<file path="config.mk">
export PLATFORM = ihp-sg13g2
export DESIGN_NAME = kmeans_centroid_update_k2_d4
export DESIGN_NICKNAME = d
export VERILOG_FILES = /design/src/rtl/kmeans_pkg.sv /design/src/rtl/kmeans_divider_seq.sv /design/src/rtl/kmeans_centroid_update_k2_d4.sv
export SDC_FILE = /design/constraint.sdc
export NUM_CORES = 1
export LEC_CHECK = 0
export ABC_AREA = 1
export BUFFER_PORTS_ARGS = -buffer_cell sg13g2_buf_2
export CORE_MARGIN = 20
export CORE_UTILIZATION = 30
export DETAILED_ROUTE_END_ITERATION = 12
export PLACE_DENSITY = 0.49
export SLEW_MARGIN = 20
export SYNTH_ARGS = -nofsm -noshare
export SYNTH_HDL_FRONTEND = slang
export SYNTH_SLANG_ARGS = --single-unit
</file>
<file path="constraint.sdc">
create_clock -name clk -period 4.3 [get_ports clk]
set_input_delay 0.86 -clock clk [delete_from_list [all_inputs] [get_ports clk]]
set_output_delay 0.86 -clock clk [all_outputs]
set_load 0.02 [all_outputs]
</file>
<file path="src/rtl/kmeans_pkg.sv">
// Shared constants and types for the k=2, d=4 centroid update block.
package kmeans_pkg;
    localparam int K      = 2;
    localparam int D      = 4;
    localparam int NSLOT  = K * D;
    localparam int SLOT_W = $clog2(NSLOT);

    typedef enum logic {
        ACCUM  = 1'b0,
        DIVIDE = 1'b1
    } state_t;

    // Sum width is coordinate width plus count width, so a full count of max values cannot wrap.
    function automatic int sum_width(input int data_w, input int count_w);
        return data_w + count_w;
    endfunction
endpackage

</file>
<file path="src/rtl/kmeans_divider_seq.sv">
// Restoring sequential divider: one load cycle, then DW shift/subtract iterations.
module kmeans_divider_seq #(
    parameter int DW = 32,
    parameter int VW = 16,
    parameter int QW = 16
) (
    input  logic          clk,
    input  logic          rst,
    input  logic          start_i,
    input  logic [DW-1:0] dividend_i,
    input  logic [VW-1:0] divisor_i,
    output logic          done_o,
    output logic [QW-1:0] quotient_o
);
    localparam int IT_W = $clog2(DW + 1);

    logic [VW-1:0]   rem_q, rem_d;
    logic [DW-1:0]   quo_q, quo_d;
    logic [VW-1:0]   div_q, div_d;
    logic [IT_W-1:0] iter_q, iter_d;
    logic            run_q, run_d;
    logic            done_q, done_d;
    logic [VW:0]     rem_sh, rem_sub;
    logic            ge;

    assign rem_sh  = {rem_q, quo_q[DW-1]};
    assign ge      = (rem_sh >= {1'b0, div_q});
    assign rem_sub = rem_sh - {1'b0, div_q};

    always_comb begin
        rem_d  = rem_q;
        quo_d  = quo_q;
        div_d  = div_q;
        iter_d = iter_q;
        run_d  = run_q;
        done_d = 1'b0;
        if (start_i) begin
            rem_d  = '0;
            quo_d  = dividend_i;
            div_d  = divisor_i;
            iter_d = IT_W'(DW);
            run_d  = 1'b1;
        end else if (run_q) begin
            // The remainder stays below the divisor, so VW bits always hold it.
            rem_d  = ge ? rem_sub[VW-1:0] : rem_sh[VW-1:0];
            quo_d  = {quo_q[DW-2:0], ge};
            iter_d = iter_q - IT_W'(1);
            if (iter_q == IT_W'(1)) begin
                run_d  = 1'b0;
                done_d = 1'b1;
            end
        end
    end

    always_ff @(posedge clk) begin
        if (rst) begin
            rem_q  <= '0;
            quo_q  <= '0;
            div_q  <= '0;
            iter_q <= '0;
            run_q  <= 1'b0;
            done_q <= 1'b0;
        end else begin
            rem_q  <= rem_d;
            quo_q  <= quo_d;
            div_q  <= div_d;
            iter_q <= iter_d;
            run_q  <= run_d;
            done_q <= done_d;
        end
    end

    assign done_o     = done_q;
    assign quotient_o = quo_q[QW-1:0];
endmodule

</file>
<file path="src/rtl/kmeans_centroid_update_k2_d4.sv">
// Accumulates classified points per centroid and, at end of pass, divides sums by counts
// with one shared sequential divider to produce the next centroids.
module kmeans_centroid_update_k2_d4
    import kmeans_pkg::*;
#(
    parameter int input_data_width = 16,
    parameter int count_width      = 16
) (
    input  logic                        clk,
    input  logic                        rst,
    input  logic                        in_valid,
    input  logic                        in_last,
    input  logic [input_data_width-1:0] in_data0,
    input  logic [input_data_width-1:0] in_data1,
    input  logic [input_data_width-1:0] in_data2,
    input  logic [input_data_width-1:0] in_data3,
    input  logic                        in_idx,
    input  logic                        load_en,
    input  logic                        load_idx,
    input  logic [input_data_width-1:0] load_d0,
    input  logic [input_data_width-1:0] load_d1,
    input  logic [input_data_width-1:0] load_d2,
    input  logic [input_data_width-1:0] load_d3,
    output logic [input_data_width-1:0] centroid0_d0,
    output logic [input_data_width-1:0] centroid0_d1,
    output logic [input_data_width-1:0] centroid0_d2,
    output logic [input_data_width-1:0] centroid0_d3,
    output logic [input_data_width-1:0] centroid1_d0,
    output logic [input_data_width-1:0] centroid1_d1,
    output logic [input_data_width-1:0] centroid1_d2,
    output logic [input_data_width-1:0] centroid1_d3,
    output logic [count_width-1:0]      count0,
    output logic [count_width-1:0]      count1,
    output logic                        busy,
    output logic                        update_done,
    output logic                        err_drop,
    output logic                        err_ovf,
    output logic                        dbg_state
);
    localparam int W  = input_data_width;
    localparam int CW = count_width;
    localparam int SW = sum_width(W, CW);

    state_t              state_q, state_d;
    logic [SW-1:0]       sum_q  [K][D];
    logic [SW-1:0]       sum_d  [K][D];
    logic [CW-1:0]       cnt_q  [K];
    logic [CW-1:0]       cnt_d  [K];
    logic [W-1:0]        cent_q [K][D];
    logic [W-1:0]        cent_d [K][D];
    logic [SLOT_W-1:0]   slot_q, slot_d, div_slot;
    logic                pend_q, pend_d;
    logic                done_q, done_d;
    logic                drop_q, drop_d;
    logic                ovf_q, ovf_d;
    logic [W-1:0]        in_data [D];
    logic [W-1:0]        load_d  [D];
    logic                div_start, div_done;
    logic [W-1:0]        div_quot;

    assign in_data = '{in_data0, in_data1, in_data2, in_data3};
    assign load_d  = '{load_d0, load_d1, load_d2, load_d3};

    // First slot starts one cycle after entry so the last point's sum is already registered.
    assign div_slot  = pend_q ? '0 : slot_q + SLOT_W'(1);
    assign div_start = pend_q | (div_done & (slot_q != SLOT_W'(NSLOT - 1)));

    kmeans_divider_seq #(.DW(SW), .VW(CW), .QW(W)) u_div (
        .clk        (clk),
        .rst        (rst),
        .start_i    (div_start),
        .dividend_i (sum_q[div_slot[SLOT_W-1]][div_slot[1:0]]),
        .divisor_i  (cnt_q[div_slot[SLOT_W-1]]),
        .done_o     (div_done),
        .quotient_o (div_quot)
    );

    always_comb begin
        state_d = state_q;
        sum_d   = sum_q;
        cnt_d   = cnt_q;
        cent_d  = cent_q;
        slot_d  = slot_q;
        pend_d  = 1'b0;
        done_d  = 1'b0;
        drop_d  = drop_q;
        ovf_d   = ovf_q;
        case (state_q)
            ACCUM: begin
                if (load_en) begin
                    for (int j = 0; j < D; j++) cent_d[load_idx][j] = load_d[j];
                    drop_d = 1'b0;
                    ovf_d  = 1'b0;
                end
                if (in_valid) begin
                    if (cnt_q[in_idx] == '1) begin
                        ovf_d = 1'b1;
                    end else begin
                        cnt_d[in_idx] = cnt_q[in_idx] + CW'(1);
                        for (int j = 0; j < D; j++)
                            sum_d[in_idx][j] = sum_q[in_idx][j] + SW'(in_data[j]);
                    end
                    if (in_last) begin
                        state_d = DIVIDE;
                        pend_d  = 1'b1;
                        slot_d  = '0;
                    end
                end
            end
            DIVIDE: begin
                if (in_valid || load_en) drop_d = 1'b1;
                if (div_done) begin
                    // An empty centroid keeps its old coordinates.
                    if (cnt_q[slot_q[SLOT_W-1]] != '0)
                        cent_d[slot_q[SLOT_W-1]][slot_q[1:0]] = div_quot;
                    if (slot_q == SLOT_W'(NSLOT - 1)) begin
                        state_d = ACCUM;
                        done_d  = 1'b1;
                        slot_d  = '0;
                        sum_d   = '{default: '0};
                        cnt_d   = '{default: '0};
                    end else begin
                        slot_d = slot_q + SLOT_W'(1);
                    end
                end
            end
            default: state_d = ACCUM;
        endcase
    end

    always_ff @(posedge clk) begin
        if (rst) begin
            state_q <= ACCUM;
            sum_q   <= '{default: '0};
            cnt_q   <= '{default: '0};
            cent_q  <= '{default: '0};
            slot_q  <= '0;
            pend_q  <= 1'b0;
            done_q  <= 1'b0;
            drop_q  <= 1'b0;
            ovf_q   <= 1'b0;
        end else begin
            state_q <= state_d;
            sum_q   <= sum_d;
            cnt_q   <= cnt_d;
            cent_q  <= cent_d;
            slot_q  <= slot_d;
            pend_q  <= pend_d;
            done_q  <= done_d;
            drop_q  <= drop_d;
            ovf_q   <= ovf_d;
        end
    end

    assign centroid0_d0 = cent_q[0][0];
    assign centroid0_d1 = cent_q[0][1];
    assign centroid0_d2 = cent_q[0][2];
    assign centroid0_d3 = cent_q[0][3];
    assign centroid1_d0 = cent_q[1][0];
    assign centroid1_d1 = cent_q[1][1];
    assign centroid1_d2 = cent_q[1][2];
    assign centroid1_d3 = cent_q[1][3];
    assign count0       = cnt_q[0];
    assign count1       = cnt_q[1];
    assign busy         = (state_q == DIVIDE);
    assign update_done  = done_q;
    assign err_drop     = drop_q;
    assign err_ovf      = ovf_q;
    assign dbg_state    = state_q;
endmodule

</file>
# == Word-level counts from Yosys, hierarchy flattened ==
# Index checks and enable logic that the tools add are counted.
# word_totals
reg_bits,496
output_inout_bits,165
# op_classes
n_addsub,8
n_lt_le_gt_ge,11
n_eq_ne,12
muxes,91
bitwise_logic,11
reduce_logical,15
# ops
operator,n
$mux 128,10
$bwmux 256,4
$mux 256,4
$bwmux 128,5
$demux 128 s1,4
$pmux 256 s2,1
$demux 64 s1,5
$mux 32,10
$pmux 128 s2,1
$mux 16,13
$mux 64,3
$add 32x16->32,4
$mux 96,1
$bmux 32 s2,1
$pmux 32 s2,1
$mux 48,1
$bwmux 32,1
$demux 16 s2,1
$ge 17x16->1,1
$add 16x1->16 const B,1
$demux 16 s1,1
$eq 16x16->1 const B,1
$reduce_bool 16->1,1
$sub 16x16->16,1
29 further kinds,72

# == Longest topological paths before layout ==
# Gate-level depths: netlist of the first run.
# depth
ltp_word,12
mapped_depth,29

# == By module ==
# From an unflattened synthesis of the first run, not the netlist that was laid out.
# hier_totals
cells_unflattened,4093
hier_area_um2,56759.3
# by_module_without_submodules
module,instances,cells_per_inst,area_each_um2
kmeans_centroid_update_k2_d4,1,3603,49529.8
kmeans_divider_seq,1,490,7229.5

# == Worst setup path before layout of the first run ==
# Ideal clock, no wire load.
# synth_path
kind,input -> register
startpoint,in in_idx
endpoint,reg sum_q[159] (netlist bit)
arrival_time_ps,2855
required_ps,4173
setup_slack_ps,1318
cell_stages,25
path_cell_list,buf_16 buf_16 buf_16 buf_16 buf_16 buf_16 buf_16 buf_16 buf_16 buf_16 buf_16 buf_16 buf_8 nand2_1 o21ai_1 nor4_1 nor2b_1 nor2b_1 buf_4 nand3_1 buf_1 nor2b_1 nand2_1 nand3_1 a21oi_1
# synth_via
elab_chain_cells,12
# synth_lines
element,line_no,source
"start, declared",kmeans_centroid_update_k2_d4.sv:17,"input logic in_idx,"
$not 1->2 (implied by the code) *,"kmeans_centroid_update_k2_d4.sv:96, kmeans_centroid_update_k2_d4.sv:101",
$mux 128 (implied by the code) (3 in a row),kmeans_centroid_update_k2_d4.sv:101,sum_d[in_idx][j] = sum_q[in_idx][j] + SW'(in_data[j]);
$add 32x16->32,kmeans_centroid_update_k2_d4.sv:101,
$bwmux 256 (4 in a row),kmeans_centroid_update_k2_d4.sv:101,
$mux 256,kmeans_centroid_update_k2_d4.sv:96,if (cnt_q[in_idx] == '1) begin
$mux 256,kmeans_centroid_update_k2_d4.sv:95,if (in_valid) begin
$pmux 256 s2,kmeans_centroid_update_k2_d4.sv:88,case (state_q)
"end signal, assigned",kmeans_centroid_update_k2_d4.sv:144,sum_q <= sum_d;
"end, declared",kmeans_centroid_update_k2_d4.sv:45,logic [SW-1:0] sum_q [K][D];
# Mark *: on every way between the ends. The rest lies on a longest branch, timed or not. The select of a mux whose other input is x is not followed.
# A chain may end at the register's enable or synchronous reset.

# == Worst setup path in the final report of the first run ==
# layout_path
startpoint,in in_idx
endpoint,reg sum_q[62] (netlist bit)
# The elaborated chain is that of the path after synthesis.

==> results of run 1 <==
## cells in the final DEF, fill, tap and decap left out, types with 8 or more instances in the layout
cell type	Yosys	routed
nand2_1	893	893
a21oi_1	649	649
dfrbpq_1	496	496
tiehi	1	496
buf_1	202	400
o21ai_1	358	358
buf_2	17	310
inv_1	262	262
nand3_1	177	177
nor2_1	160	160
a22oi_1	141	141
nand2b_1	108	108
buf_16	35	81
nor2b_1	68	68
nand2_2	66	66
xor2_1	58	58
xnor2_1	56	56
a221oi_1	49	49
or2_1	33	33
mux2_1	26	26
nor3_1	23	23
and2_1	17	17
a21oi_2	9	9
nand4_1	9	9
nor4_1	9	9
or2_2	8	8
## cell families after synthesis
logic type             Yosys count
multiplexers                    28
other                            1
buffers and inverters          589
AO/OA/AOI/OAI                 1210
flip-flops                     496
XOR/XNOR                       114
AND/OR/NAND/NOR               1600
## metal layers
| layer | vias up | part of all wire (%) | wire length (um) |
|---|---|---|---|
| Metal1 | 15300 | - | - |
| Metal2 | 13500 | 52 | 80300 |
| Metal3 | 535 | 45 | 69100 |
| Metal4 | 18 | 2.6 | 3970 |
| Metal5 | - | 0.050 | 76 |
## worst max path at each step
stage,start,to,slack [ns]
5_1_grt,in_idx,sum_q[188]$_SDFFE_PP0P_,0.36
2_1_floorplan,in_idx,sum_q[159]$_SDFFE_PP0P_,1.32
4_1_cts,in_idx,sum_q[61]$_SDFFE_PP0P_,0.69
3_5_place_dp,in_idx,sum_q[61]$_SDFFE_PP0P_,0.31
3_3_place_gp,in_idx,sum_q[191]$_SDFFE_PP0P_,0.34
6_report,in_idx,sum_q[62]$_SDFFE_PP0P_,0.67
## where the power goes
part | internal [uW] | switching, uW
sequential | 6560 | 116
combinational | 470 | 895
clock | 2740 | 1490
total | 9770 | 2500
## per-stage QoR
stage | hold slack, ns | cells | total power, uW | area [sq um]
after floorplan | 0.277 | 4533 | 7740 | 60600
after global placement | 0.291 | 4923 | 8080 | 61700
after detailed placement | 0.292 | 4923 | 8090 | 61700
after CTS | 0.295 | 5004 | 12300 | 65400
after global routing | 0.313 | 5004 | 12700 | 65400
final | 0.299 | 5004 | 12300 | 65400
## cell usage after synthesis (all sizes together) (18+ instances only)
cell | instances | area, sq um
buf | 320 | 4550
nand3 | 177 | 1610
a221oi | 49 | 711
xor2 | 58 | 842
nor3 | 30 | 323
mux2 | 28 | 512
xnor2 | 56 | 813
or2 | 41 | 386
o21ai | 358 | 3250
nor2b | 73 | 680
nor2 | 166 | 1230
inv | 267 | 1470
nand2 | 959 | 7200
nand2b | 113 | 1050
a21oi | 658 | 6020
dfrbpq | 496 | 24300
and2 | 18 | 165
a22oi | 141 | 1530
## worst register-to-register path, stage by stage, from the launching register on
cell	delay, ns
dfrbpq_1	0.23
inv_1	0.10
nand2_1	0.05
o21ai_1	0.10
nor2_2	0.11
inv_2	0.05
nor3_2	0.13
nand2b_2	0.10
nor3_2	0.14
nand2b_2	0.10
nor2_2	0.09
nand2b_2	0.09
nor3_2	0.14
nand2b_2	0.09
nor2_2	0.08
nand2_2	0.08
nor2_2	0.13
nand2_2	0.07
nand2_2	0.06
inv_2	0.05
nand2_2	0.15
buf_1	0.23
buf_1	0.23
nand2_1	0.09
a21oi_1	0.09
## cell type report
cell class	count	area, sq um
clock buffer	81	3670
fill	12600	122000
inverter	267	1470
multi-input combinational	2952	26600
sequential	496	24300
tie	496	3600
timing repair buffer	712	5740
==> reports/metrics.cfg, run 1 <==
[outcome]
outcome = complete, but fails checks
failed_checks = max-fanout violations

[clock_tree]
cts-root-buf = buf_16
cts_setup_buffers = 0
cts_hold_buf = 0
cts_tree = built
clkSinkCount = 496
cts_buffers = 79
cts_resized = 0
insertion_delay_ns = 0.35
htreeDepth = 4
clock_path_buffers = 3
clk_pin_slew_worst_paths_ns = 0.03

[yosys]
synthMuxAreaShare_pct = 0.898
synth_compound_area_share_pct = 20.3
syn_area_sq_mm = 0.0570
synthXorXnorAreaFrac_pct = 2.90
synth_ff_type = dfrbpq_1
synth.avg_cell_area_sq_um = 14.1
synth_warnings = 1
syn-instance-count = 4038
synthDistinctLibCells = 40
ys_seq_elements = 496
synth-simple-area-share_pct = 22.6
ys_seq_area_share_pct = 42.6
synth_comb_area_leader = simple AND/OR/NAND/NOR gates

[route]
wire_per_inst_um = 30.7
drt_iter0_drc = 1514
drt.antenna.violating_nets = 0
drc = 0
vias = 29400
vias_per_cell = 5.87
firstDrtPassIters = 8
drt-total-wl_um = 153000

[setup_path]
arrival_ns = 3.84
crit_slowest_cell = nor2b_2
reg2reg_slack_ns = 1.39
cpLargestDelayFamily = simple AND/OR/NAND/NOR gates
reg2reg_from = count1[0]$_SDFFE_PP0P_
rr_endpoint = sum_q[143]$_SDFFE_PP0P_
crit_buf_inv = 7
r2r_cells = 24
worst_path_largest_cell_delay_ns = 0.23
worstPathMaxFanout = 8
cp.required_ns = 4.50
worst-setup-path-type = in2reg
critical_path_cell_count = 25
critPathLaunchType = input pin
crit_path_end_kind = flop

[placed_design]
dpl.hpwl_um = 125000
post-place-ws_ns = 0.310
place_congestion = 0.581
io_buffers = 299

[timing]
period_needed_ns = 3.63
max_slew_margin_pct = 68.8
finalCritPeriodShare_pct = 84.5
finalSetupTns_ns = 0
drv_fanout = 1
worst_slack_ns = 0.665
rsz0062_at_grt = false
clock-skew-final_ns = 0.0198
finalSetupViolations = 0
clock.fmax_mhz = 275
maxSlewViolCount = 0
hold_violations = 0
tightest_slew_ns = 0.782

[min_path]
min-delay-start = sum_q[229]$_SDFFE_PP0P_
hold_path_depth = 2
hold_path_end = sum_q[229]$_SDFFE_PP0P_
hold_class = reg2reg

[global_route]
grt_usage_pct = 8.55
top_usage_layer = Metal2
grt_max_degree = 17
gr-usage-metal2_pct = 20.7
grt_util_metal4_pct = 0.106
grt_pass1_vias = 29700
use_metal3_pct = 14.1
grt_pass1_wl_um = 223000
overflow = 0
antenna_found_initial = 2

[floorplanning]
die_y_um = 476
rows = 114
dieArea_sq_mm = 0.226
tap_cells = 0
initial_core_util_pct = 30.4
dieWidth_um = 476
core_sq_mm = 0.188
ioPinCount = 300

[finish]
reg.largest.list = sum_q (256), u_div.quo_q (32)
finalCoreUtilization_pct = 34.9
drive_gt1_share_pct = 10.1
nets = 5139
antenna_cells = 0
top_register = sum_q
syn2layout_area_growth_pct = 14.8
largest_reg_flops = 256

[power_and_ir_drop]
leakage_uw = 7.84
ir_drop_mv = 6.01
p_per_area_mw_per_mm2 = 188

[run]
cap_violations = 0

Note: power is estimated with default switching activity, not from simulation.
==> inputs of run 2 (changes only) <==
--- a/config.mk
+++ b/config.mk
@@ -10,7 +10,7 @@
 export CORE_MARGIN = 20
 export CORE_UTILIZATION = 30
 export DETAILED_ROUTE_END_ITERATION = 12
-export PLACE_DENSITY = 0.49
+export PLACE_DENSITY = 0.51
 export SLEW_MARGIN = 20
 export SYNTH_ARGS = -nofsm -noshare
 export SYNTH_HDL_FRONTEND = slang
==> constraint.sdc (replaced) <==
create_clock -name clk -period 3.3 [get_ports clk]
set_input_delay 0.66 -clock clk [delete_from_list [all_inputs] [get_ports clk]]
set_output_delay 0.66 -clock clk [all_outputs]
set_load 0.02 [all_outputs]
==> run 2 against run 1 <==
Effect of this change:
- clock-buffer cell count is the same
- the flow still finishes with violations (max-fanout violations)
- non-clock buffer count grew 84
- design area grew 1.9%
- register-to-register slack lost 0.78 ns
- largest power group unchanged
==> reports/metrics.cfg, run 2 (synthesis gave the netlist of run 1 again) <==
[placed_design]
dpl.hpwl_um = 128000  ; was 125000 um
post-place-ws_ns = -0.0177  ; was 0.310 ns
io_buffers = 299  ; unchanged
place_congestion = 0.582  ; was 0.581
dp.cells = 5007  ; was 4923

[clock_tree]
cts_buffers = 79  ; unchanged
clk_pin_slew_worst_paths_ns = 0.03  ; about the same
htreeDepth = 4  ; unchanged
clkSinkCount = 496  ; unchanged
cts-root-buf = buf_16  ; unchanged
clock_path_buffers = 3  ; unchanged
cts_tree = built  ; unchanged
cts_hold_buf = 0  ; unchanged
cts_resized = 0  ; unchanged
insertion_delay_ns = 0.34  ; was 0.35 ns
cts_setup_buffers = 0  ; unchanged

[setup_path]
critPathLaunch = in_idx  ; unchanged
worst_path_largest_cell_delay_ns = 0.23  ; about the same
cp.required_ns = 3.50  ; was 4.50 ns
crit_path_end_kind = flop  ; unchanged
critPathLaunchType = input pin  ; unchanged
crit_end = sum_q[245]$_SDFFE_PP0P_  ; was sum_q[62]$_SDFFE_PP0P_
worstPathMaxFanout = 8  ; unchanged
rr_endpoint = sum_q[245]$_SDFFE_PP0P_  ; was sum_q[143]$_SDFFE_PP0P_
worst-setup-path-type = in2reg  ; unchanged
r2r_cells = 25  ; was 24
crit_slowest_cell = buf_1  ; was nor2b_2
reg2reg_slack_ns = 0.61  ; was 1.39 ns
arrival_ns = 3.14  ; was 3.84 ns
reg2reg_from = count1[0]$_SDFFE_PP0P_  ; unchanged

[global_route]
grt_pass1_wl_um = 227000  ; was 223000 um
grt_usage_pct = 8.73  ; was 8.55%
grt_max_degree = 17  ; unchanged
grt_pass1_vias = 30000  ; was 29700
antenna_found_initial = 1  ; was 2
overflow = 0  ; unchanged

[power_and_ir_drop]
leakage_uw = 7.80  ; was 7.84 uW
ir_drop_mv = 13.4  ; was 6.01 mV
p_per_area_mw_per_mm2 = 241  ; was 188 mW/mm^2

[route]
firstDrtPassIters = 5  ; was 8
wl_metal2_um = 80500  ; was 80300 um
drt.antenna.violating_nets = 0  ; unchanged
route.metal4.wl_um = 4140  ; was 3970 um
drt-total-wl_um = 157000  ; was 153000 um
drt_iter0_drc = 1382  ; was 1514
vias_per_cell = 5.85  ; was 5.87
wire_per_inst_um = 30.8  ; was 30.7 um
dr_wl_metal3_um = 72100  ; was 69100 um
drc = 0  ; unchanged
vias = 29800  ; was 29400

[timing]
worst_slack_ns = 0.368  ; was 0.665 ns
finalCritPeriodShare_pct = 88.8
hold_violations = 0  ; unchanged
drv_fanout = 1  ; unchanged
maxSlewViolCount = 0  ; unchanged
max_slew_margin_pct = 78.7  ; was 68.8%
clock-skew-final_ns = 0.0144  ; was 0.0198 ns
period_needed_ns = 2.93
clock.fmax_mhz = 341
rsz0062_at_grt = false  ; unchanged
finalSetupViolations = 0  ; unchanged
tightest_slew_ns = 0.535  ; was 0.782 ns

[finish]
antenna_cells = 0  ; unchanged
syn2layout_area_growth_pct = 17.0  ; was 14.8%
layout_commonest_cell = nand2_1  ; unchanged
drive_gt1_share_pct = 11.5  ; was 10.1%
largest_reg_flops = 256  ; unchanged
layout_common_cells = nand2_1 (893), a21oi_1 (649), dfrbpq_1 (496), tiehi (496), buf_1 (405)  ; was nand2_1 (893), a21oi_1 (649), dfrbpq_1 (496), tiehi (496), buf_1 (400)
reg.largest.list = sum_q (256), u_div.quo_q (32)  ; unchanged
stdcell_count = 5088  ; was 5004
top_register = sum_q  ; unchanged
nFillCells = 12400  ; was 12600
nets = 5223  ; was 5139

[floorplanning]
core_sq_mm = 0.188  ; unchanged
dieArea_sq_mm = 0.226  ; unchanged
die_y_um = 476  ; unchanged
initial_core_util_pct = 30.4  ; unchanged
ioPinCount = 300  ; unchanged
dieWidth_um = 476  ; unchanged
tap_cells = 0  ; unchanged
rows = 114  ; unchanged

[run]
cap_violations = 0  ; unchanged

[outcome]
failed_checks = max-fanout violations  ; unchanged
outcome = complete, but fails checks  ; unchanged

[min_path]
hold_class = reg2reg  ; unchanged

==> run 2: stage by stage <==
step | utilization, % | total power [uW] | hold slack, ns | instance area [sq um] | TNS (ns)
6_report | 35.5 | 16100 | 0.298 | 66700 | 0
5_1_grt | 35.5 | 16600 | 0.315 | 66700 | 0
4_1_cts | 35.5 | 16100 | 0.301 | 66700 | 0
3_5_place_dp | 33.6 | 10600 | 0.292 | 63000 | -0.0658
3_3_place_gp | 33.6 | 10600 | 0.288 | 63000 | 0
2_1_floorplan | - | 10100 | 0.277 | 60600 | 0
==> run 2: worst min-delay path by stage <==
stage	from	endpoint	slack, ns	cells after the start
2_1_floorplan	sum_q[10]$_SDFFE_PP0P_	sum_q[10]$_SDFFE_PP0P_	0.28	2
5_1_grt	sum_q[26]$_SDFFE_PP0P_	sum_q[26]$_SDFFE_PP0P_	0.32	2
3_3_place_gp	sum_q[3]$_SDFFE_PP0P_	sum_q[3]$_SDFFE_PP0P_	0.29	2
3_5_place_dp	sum_q[8]$_SDFFE_PP0P_	sum_q[8]$_SDFFE_PP0P_	0.29	2
4_1_cts	sum_q[9]$_SDFFE_PP0P_	sum_q[9]$_SDFFE_PP0P_	0.30	2
6_report	sum_q[8]$_SDFFE_PP0P_	sum_q[8]$_SDFFE_PP0P_	0.30	2
==> run 2: final cells by class <==
class                   count  area (sq um)  share of cell area, %
clock buffers              81          3670                   5.51
multi-input cells        2952         26600                   40.0
flip-flops and latches    496         24300                   36.5
tie cells                 496          3600                   5.40
repair buffers            796          6970                   10.5
inverters                 267          1470                   2.21
==> run 2: report_power, final <==
group,internal (uW),total [uW],switching (uW)
Combinational,661,1850,1190
Sequential,8550,8710,160
Clock,3570,5520,1940
Total,12800,16100,3290
==> run 2: metal layers <==
metal | track usage (%) | up-vias | share of wire, %
Metal3 | 14.7 | 558 | 46
Metal5 | 0 | - | 0.046
Metal1 | - | 15500 | -
Metal4 | 0.0547 | 10 | 2.6
Metal2 | 20.7 | 13700 | 51
==> run 2: critical path, delay by kind of cell <==
family,cells,cell delay [ns]
simple gates,17,1.44
buf+inv,7,0.80
compound gates,2,0.23
==> inputs of run 3 (changes only) <==
--- a/config.mk
+++ b/config.mk
@@ -5,12 +5,11 @@
 export SDC_FILE = /design/constraint.sdc
 export NUM_CORES = 1
 export LEC_CHECK = 0
-export ABC_AREA = 1
 export BUFFER_PORTS_ARGS = -buffer_cell sg13g2_buf_2
 export CORE_MARGIN = 20
 export CORE_UTILIZATION = 30
 export DETAILED_ROUTE_END_ITERATION = 12
-export PLACE_DENSITY = 0.51
+export PLACE_DENSITY = 0.5
 export SLEW_MARGIN = 20
 export SYNTH_ARGS = -nofsm -noshare
 export SYNTH_HDL_FRONTEND = slang
==> run 3 against run 2 <==
Effect of this change:
- the flow still finishes with violations (max-fanout violations)
- cell count decreased by 1.1%
- clock-buffer cell count did not move
- critical path type unchanged
- largest cell class unchanged
- sequential power shrank 1%
- hold slack hardly changed
- synthesized cell count grew 3.6%
==> reports/metrics.cfg, run 3 <==
[outcome]
outcome = complete, but fails checks  ; unchanged
failed_checks = max-fanout violations  ; unchanged

[placed_design]
io_buffers = 299  ; unchanged
post-place-ws_ns = -0.178  ; was -0.0177 ns
place_congestion = 0.486  ; was 0.582
dp.cells = 4949  ; was 5007
dpl.hpwl_um = 138000  ; was 128000 um

[timing]
rsz0062_at_grt = false  ; unchanged
clock-skew-final_ns = 0.0344  ; was 0.0144 ns
drv_fanout = 1  ; unchanged
finalCritPeriodShare_pct = 94.6  ; was 88.8%
finalSetupViolations = 0  ; unchanged
period_needed_ns = 3.12  ; was 2.93 ns
tightest_slew_ns = 0.823  ; was 0.535 ns
maxSlewViolCount = 0  ; unchanged
worst_slack_ns = 0.179  ; was 0.368 ns
clock.fmax_mhz = 320  ; was 341 MHz
max_slew_margin_pct = 67.2  ; was 78.7%
hold_violations = 0  ; unchanged

[yosys]
synth.top_cell.area_share_pct = 40.2  ; was 42.6%
ys_seq_area_share_pct = 40.2  ; was 42.6%
yosys-top-cells-count = dfrbpq_1 (496), nor2_1 (443), o21ai_1 (443)  ; was nand2_1 (893), a21oi_1 (649), dfrbpq_1 (496)
synth_most_common_cell = dfrbpq_1  ; was nand2_1
synthDistinctLibCells = 41  ; was 40
ys_seq_elements = 496  ; unchanged
synth_top_area_cell = dfrbpq_1  ; unchanged
syn_area_sq_mm = 0.0605  ; was 0.0570 sq mm
syn-instance-count = 4183  ; was 4038
synth_warnings = 1  ; unchanged
ys_top_cells_by_area = dfrbpq_1 (40%), o21ai_1 (6.6%), nor2_1 (5.3%)  ; was dfrbpq_1 (43%), nand2_1 (11%), a21oi_1 (10%)
synth.avg_cell_area_sq_um = 14.5  ; was 14.1 sq um
synth_ff_type = dfrbpq_1  ; unchanged

[min_path]
min-delay-start = sum_q[107]$_SDFFE_PP0P_  ; was sum_q[8]$_SDFFE_PP0P_
hold_path_end = sum_q[107]$_SDFFE_PP0P_  ; was sum_q[8]$_SDFFE_PP0P_
hold_path_depth = 2  ; unchanged
hold_class = reg2reg  ; unchanged

[finish]
stdcell_count = 5030  ; was 5088
top_register = sum_q  ; unchanged
syn2layout_area_growth_pct = 15.6  ; was 17.0%
nFillCells = 13200  ; was 12400
finalCoreUtilization_pct = 34.9  ; was 35.5%
layout_common_cells = dfrbpq_1 (496), tiehi (496), buf_1 (464)  ; was nand2_1 (893), a21oi_1 (649), dfrbpq_1 (496), tiehi (496), buf_1 (405)
drive_gt1_share_pct = 9.74  ; was 11.5%
largest_reg_flops = 256  ; unchanged
reg.largest.list = sum_q (256), u_div.quo_q (32)  ; unchanged
antenna_cells = 0  ; unchanged
nets = 5165  ; was 5223

[setup_path]
rr_endpoint = sum_q[190]$_SDFFE_PP0P_  ; was sum_q[245]$_SDFFE_PP0P_
path_cells = buf_2 > buf_8 > buf_1 > buf_8 > inv_2 > buf_2 > nand2_1 > o21ai_1 > and2_1 > a22oi_1 > and4_1 > nor2_1 > a22oi_1 > buf_8 > nor2_1 > nand2_1 > buf_1 > or4_1 > nand3_1
critPathLaunchType = input pin  ; unchanged
worstPathMaxFanout = 8  ; unchanged
worst_path_largest_cell_delay_ns = 0.25  ; was 0.23 ns
r2r_cells = 16  ; was 25
crit_top_cell = buf_8
worst-setup-path-type = in2reg  ; unchanged
crit_slowest_cell = nand2_1  ; was buf_1
reg2reg_slack_ns = 0.59  ; was 0.61 ns
cp.required_ns = 3.55  ; was 3.50 ns
crit_path_end_kind = flop  ; unchanged
arrival_ns = 3.37  ; was 3.14 ns
reg2reg_from = sum_q[32]$_SDFFE_PP0P_  ; was count1[0]$_SDFFE_PP0P_

[route]
vias = 31100  ; was 29800
firstDrtPassIters = 5  ; unchanged
drc = 0  ; unchanged
drt-total-wl_um = 172000  ; was 157000 um
drt_iter0_drc = 1687  ; was 1382
dr_wl_metal3_um = 85900  ; was 72100 um
wl_metal2_um = 81200  ; was 80500 um
drt.antenna.violating_nets = 0  ; unchanged
wire_per_inst_um = 34.2  ; was 30.8 um
route.metal4.wl_um = 5010  ; was 4140 um
vias_per_cell = 6.19  ; was 5.85

[power_and_ir_drop]
p_per_area_mw_per_mm2 = 226  ; was 241 mW/mm^2
switching_share_pct = 20.0  ; was 20.5%
seq_power_share_pct = 54.4  ; was 54.2%
leakage_uw = 8.41  ; was 7.80 uW
power.net_switching_uw = 3160  ; was 3290 uW
combPwrFrac_pct = 10.5  ; was 11.5%
ir_drop_mv = 10.1  ; was 13.4 mV
clkPwrFrac_pct = 35.1  ; was 34.3%
p_int_uw = 12700  ; was 12800 uW

[global_route]
grt_usage_pct = 9.05  ; was 8.73%
grt_max_degree = 17  ; unchanged
antenna_found_initial = 1  ; unchanged
grt_pass1_vias = 31100  ; was 30000
overflow = 0  ; unchanged
grt_pass1_wl_um = 246000  ; was 227000 um

[clock_tree]
cts-root-buf = buf_16  ; unchanged
cts_tree = built  ; unchanged
cts_setup_buffers = 0  ; unchanged
cts_hold_buf = 0  ; unchanged
clk_pin_slew_worst_paths_ns = 0.03  ; about the same
insertion_delay_ns = 0.36  ; was 0.34 ns
clock_path_buffers = 3  ; unchanged
clkSinkCount = 496  ; unchanged
cts_buffers = 79  ; unchanged
htreeDepth = 4  ; unchanged
cts_resized = 0  ; unchanged

[floorplanning]
dieArea_sq_mm = 0.239  ; was 0.226 sq mm
ioPinCount = 300  ; unchanged
initial_core_util_pct = 30.2  ; was 30.4%
rows = 118  ; was 114
die_y_um = 489  ; was 476 um
dieWidth_um = 489  ; was 476 um
tap_cells = 0  ; unchanged
core_sq_mm = 0.200  ; was 0.188 sq mm

[run]
cap_violations = 0  ; unchanged

-- run 3: critical path: cells and delay by family --
kind | cells | cell delay (ns)
AO/OA/AOI/OAI | 3 | 0.42
buffers and inverters | 8 | 1.00
AND/OR/NAND/NOR | 8 | 1.28
-- run 3: worst max-delay path by stage --
| stage | start | to | slack [ns] | depth (start not counted) |
|---|---|---|---|---|
| global route | in_idx | sum_q[254]$_SDFFE_PP0P_ | 0.08 | 19 |
| detailed placement | in_idx | sum_q[123]$_SDFFE_PP0P_ | -0.18 | 19 |
| global placement | in_idx | sum_q[123]$_SDFFE_PP0P_ | -0.13 | 19 |
| CTS | in_idx | sum_q[123]$_SDFFE_PP0P_ | 0.22 | 19 |
| finish | in_idx | sum_q[123]$_SDFFE_PP0P_ | 0.18 | 19 |
| floorplan | in_idx | sum_q[158]$_SDFFE_PP0P_ | 0.55 | 19 |
-- run 3: area by class of cell --
type	count	area [sq um]	area share, %
multi-input cells	3013	30600	43.7
flip-flops and latches	496	24300	34.8
repair buffers	851	7260	10.4
clock buffers	81	3670	5.26
tie cells	496	3600	5.15
inverters	93	508	0.727
-- run 3: routing by layer --
layer	GRT usage, %	share of wire (%)
Metal4	0.0971	2.9
Metal2	20.1	47
Metal5	0.0184	0.083
Metal3	16.3	50
-- run 3: stage by stage --
stage               hold WS, ns  total power, uW  instance area, sq um  setup TNS, ns
global route              0.315            16300                 69900              0
detailed placement        0.290            10300                 66200          -3.41
CTS                       0.297            15900                 69900              0
floorplan                 0.269             9720                 64100              0
finish                    0.298            15800                 69900              0
global placement          0.286            10300                 66200          -2.20
-- run 3: cell families after synthesis --
group                  Yosys count  synth area share [%]
AO/OA/AOI/OAI                 1155                  19.2
XOR/XNOR                       137                  3.29
flip-flops                     496                  40.2
AND/OR/NAND/NOR               1530                  21.3
multiplexers                   191                  6.80
buffers and inverters          673                  9.25
other                            1                0.0120
-- run 3: power by group through the flow --
stage | registers (uW) | clock network, uW | logic (uW)
4_1_cts | 8600 | 5610 | 1650
3_5_place_dp | 8670 | 0 | 1640
2_1_floorplan | 8660 | 0 | 1050
5_1_grt | 8620 | 5840 | 1830
6_report | 8600 | 5560 | 1660
3_3_place_gp | 8670 | 0 | 1640
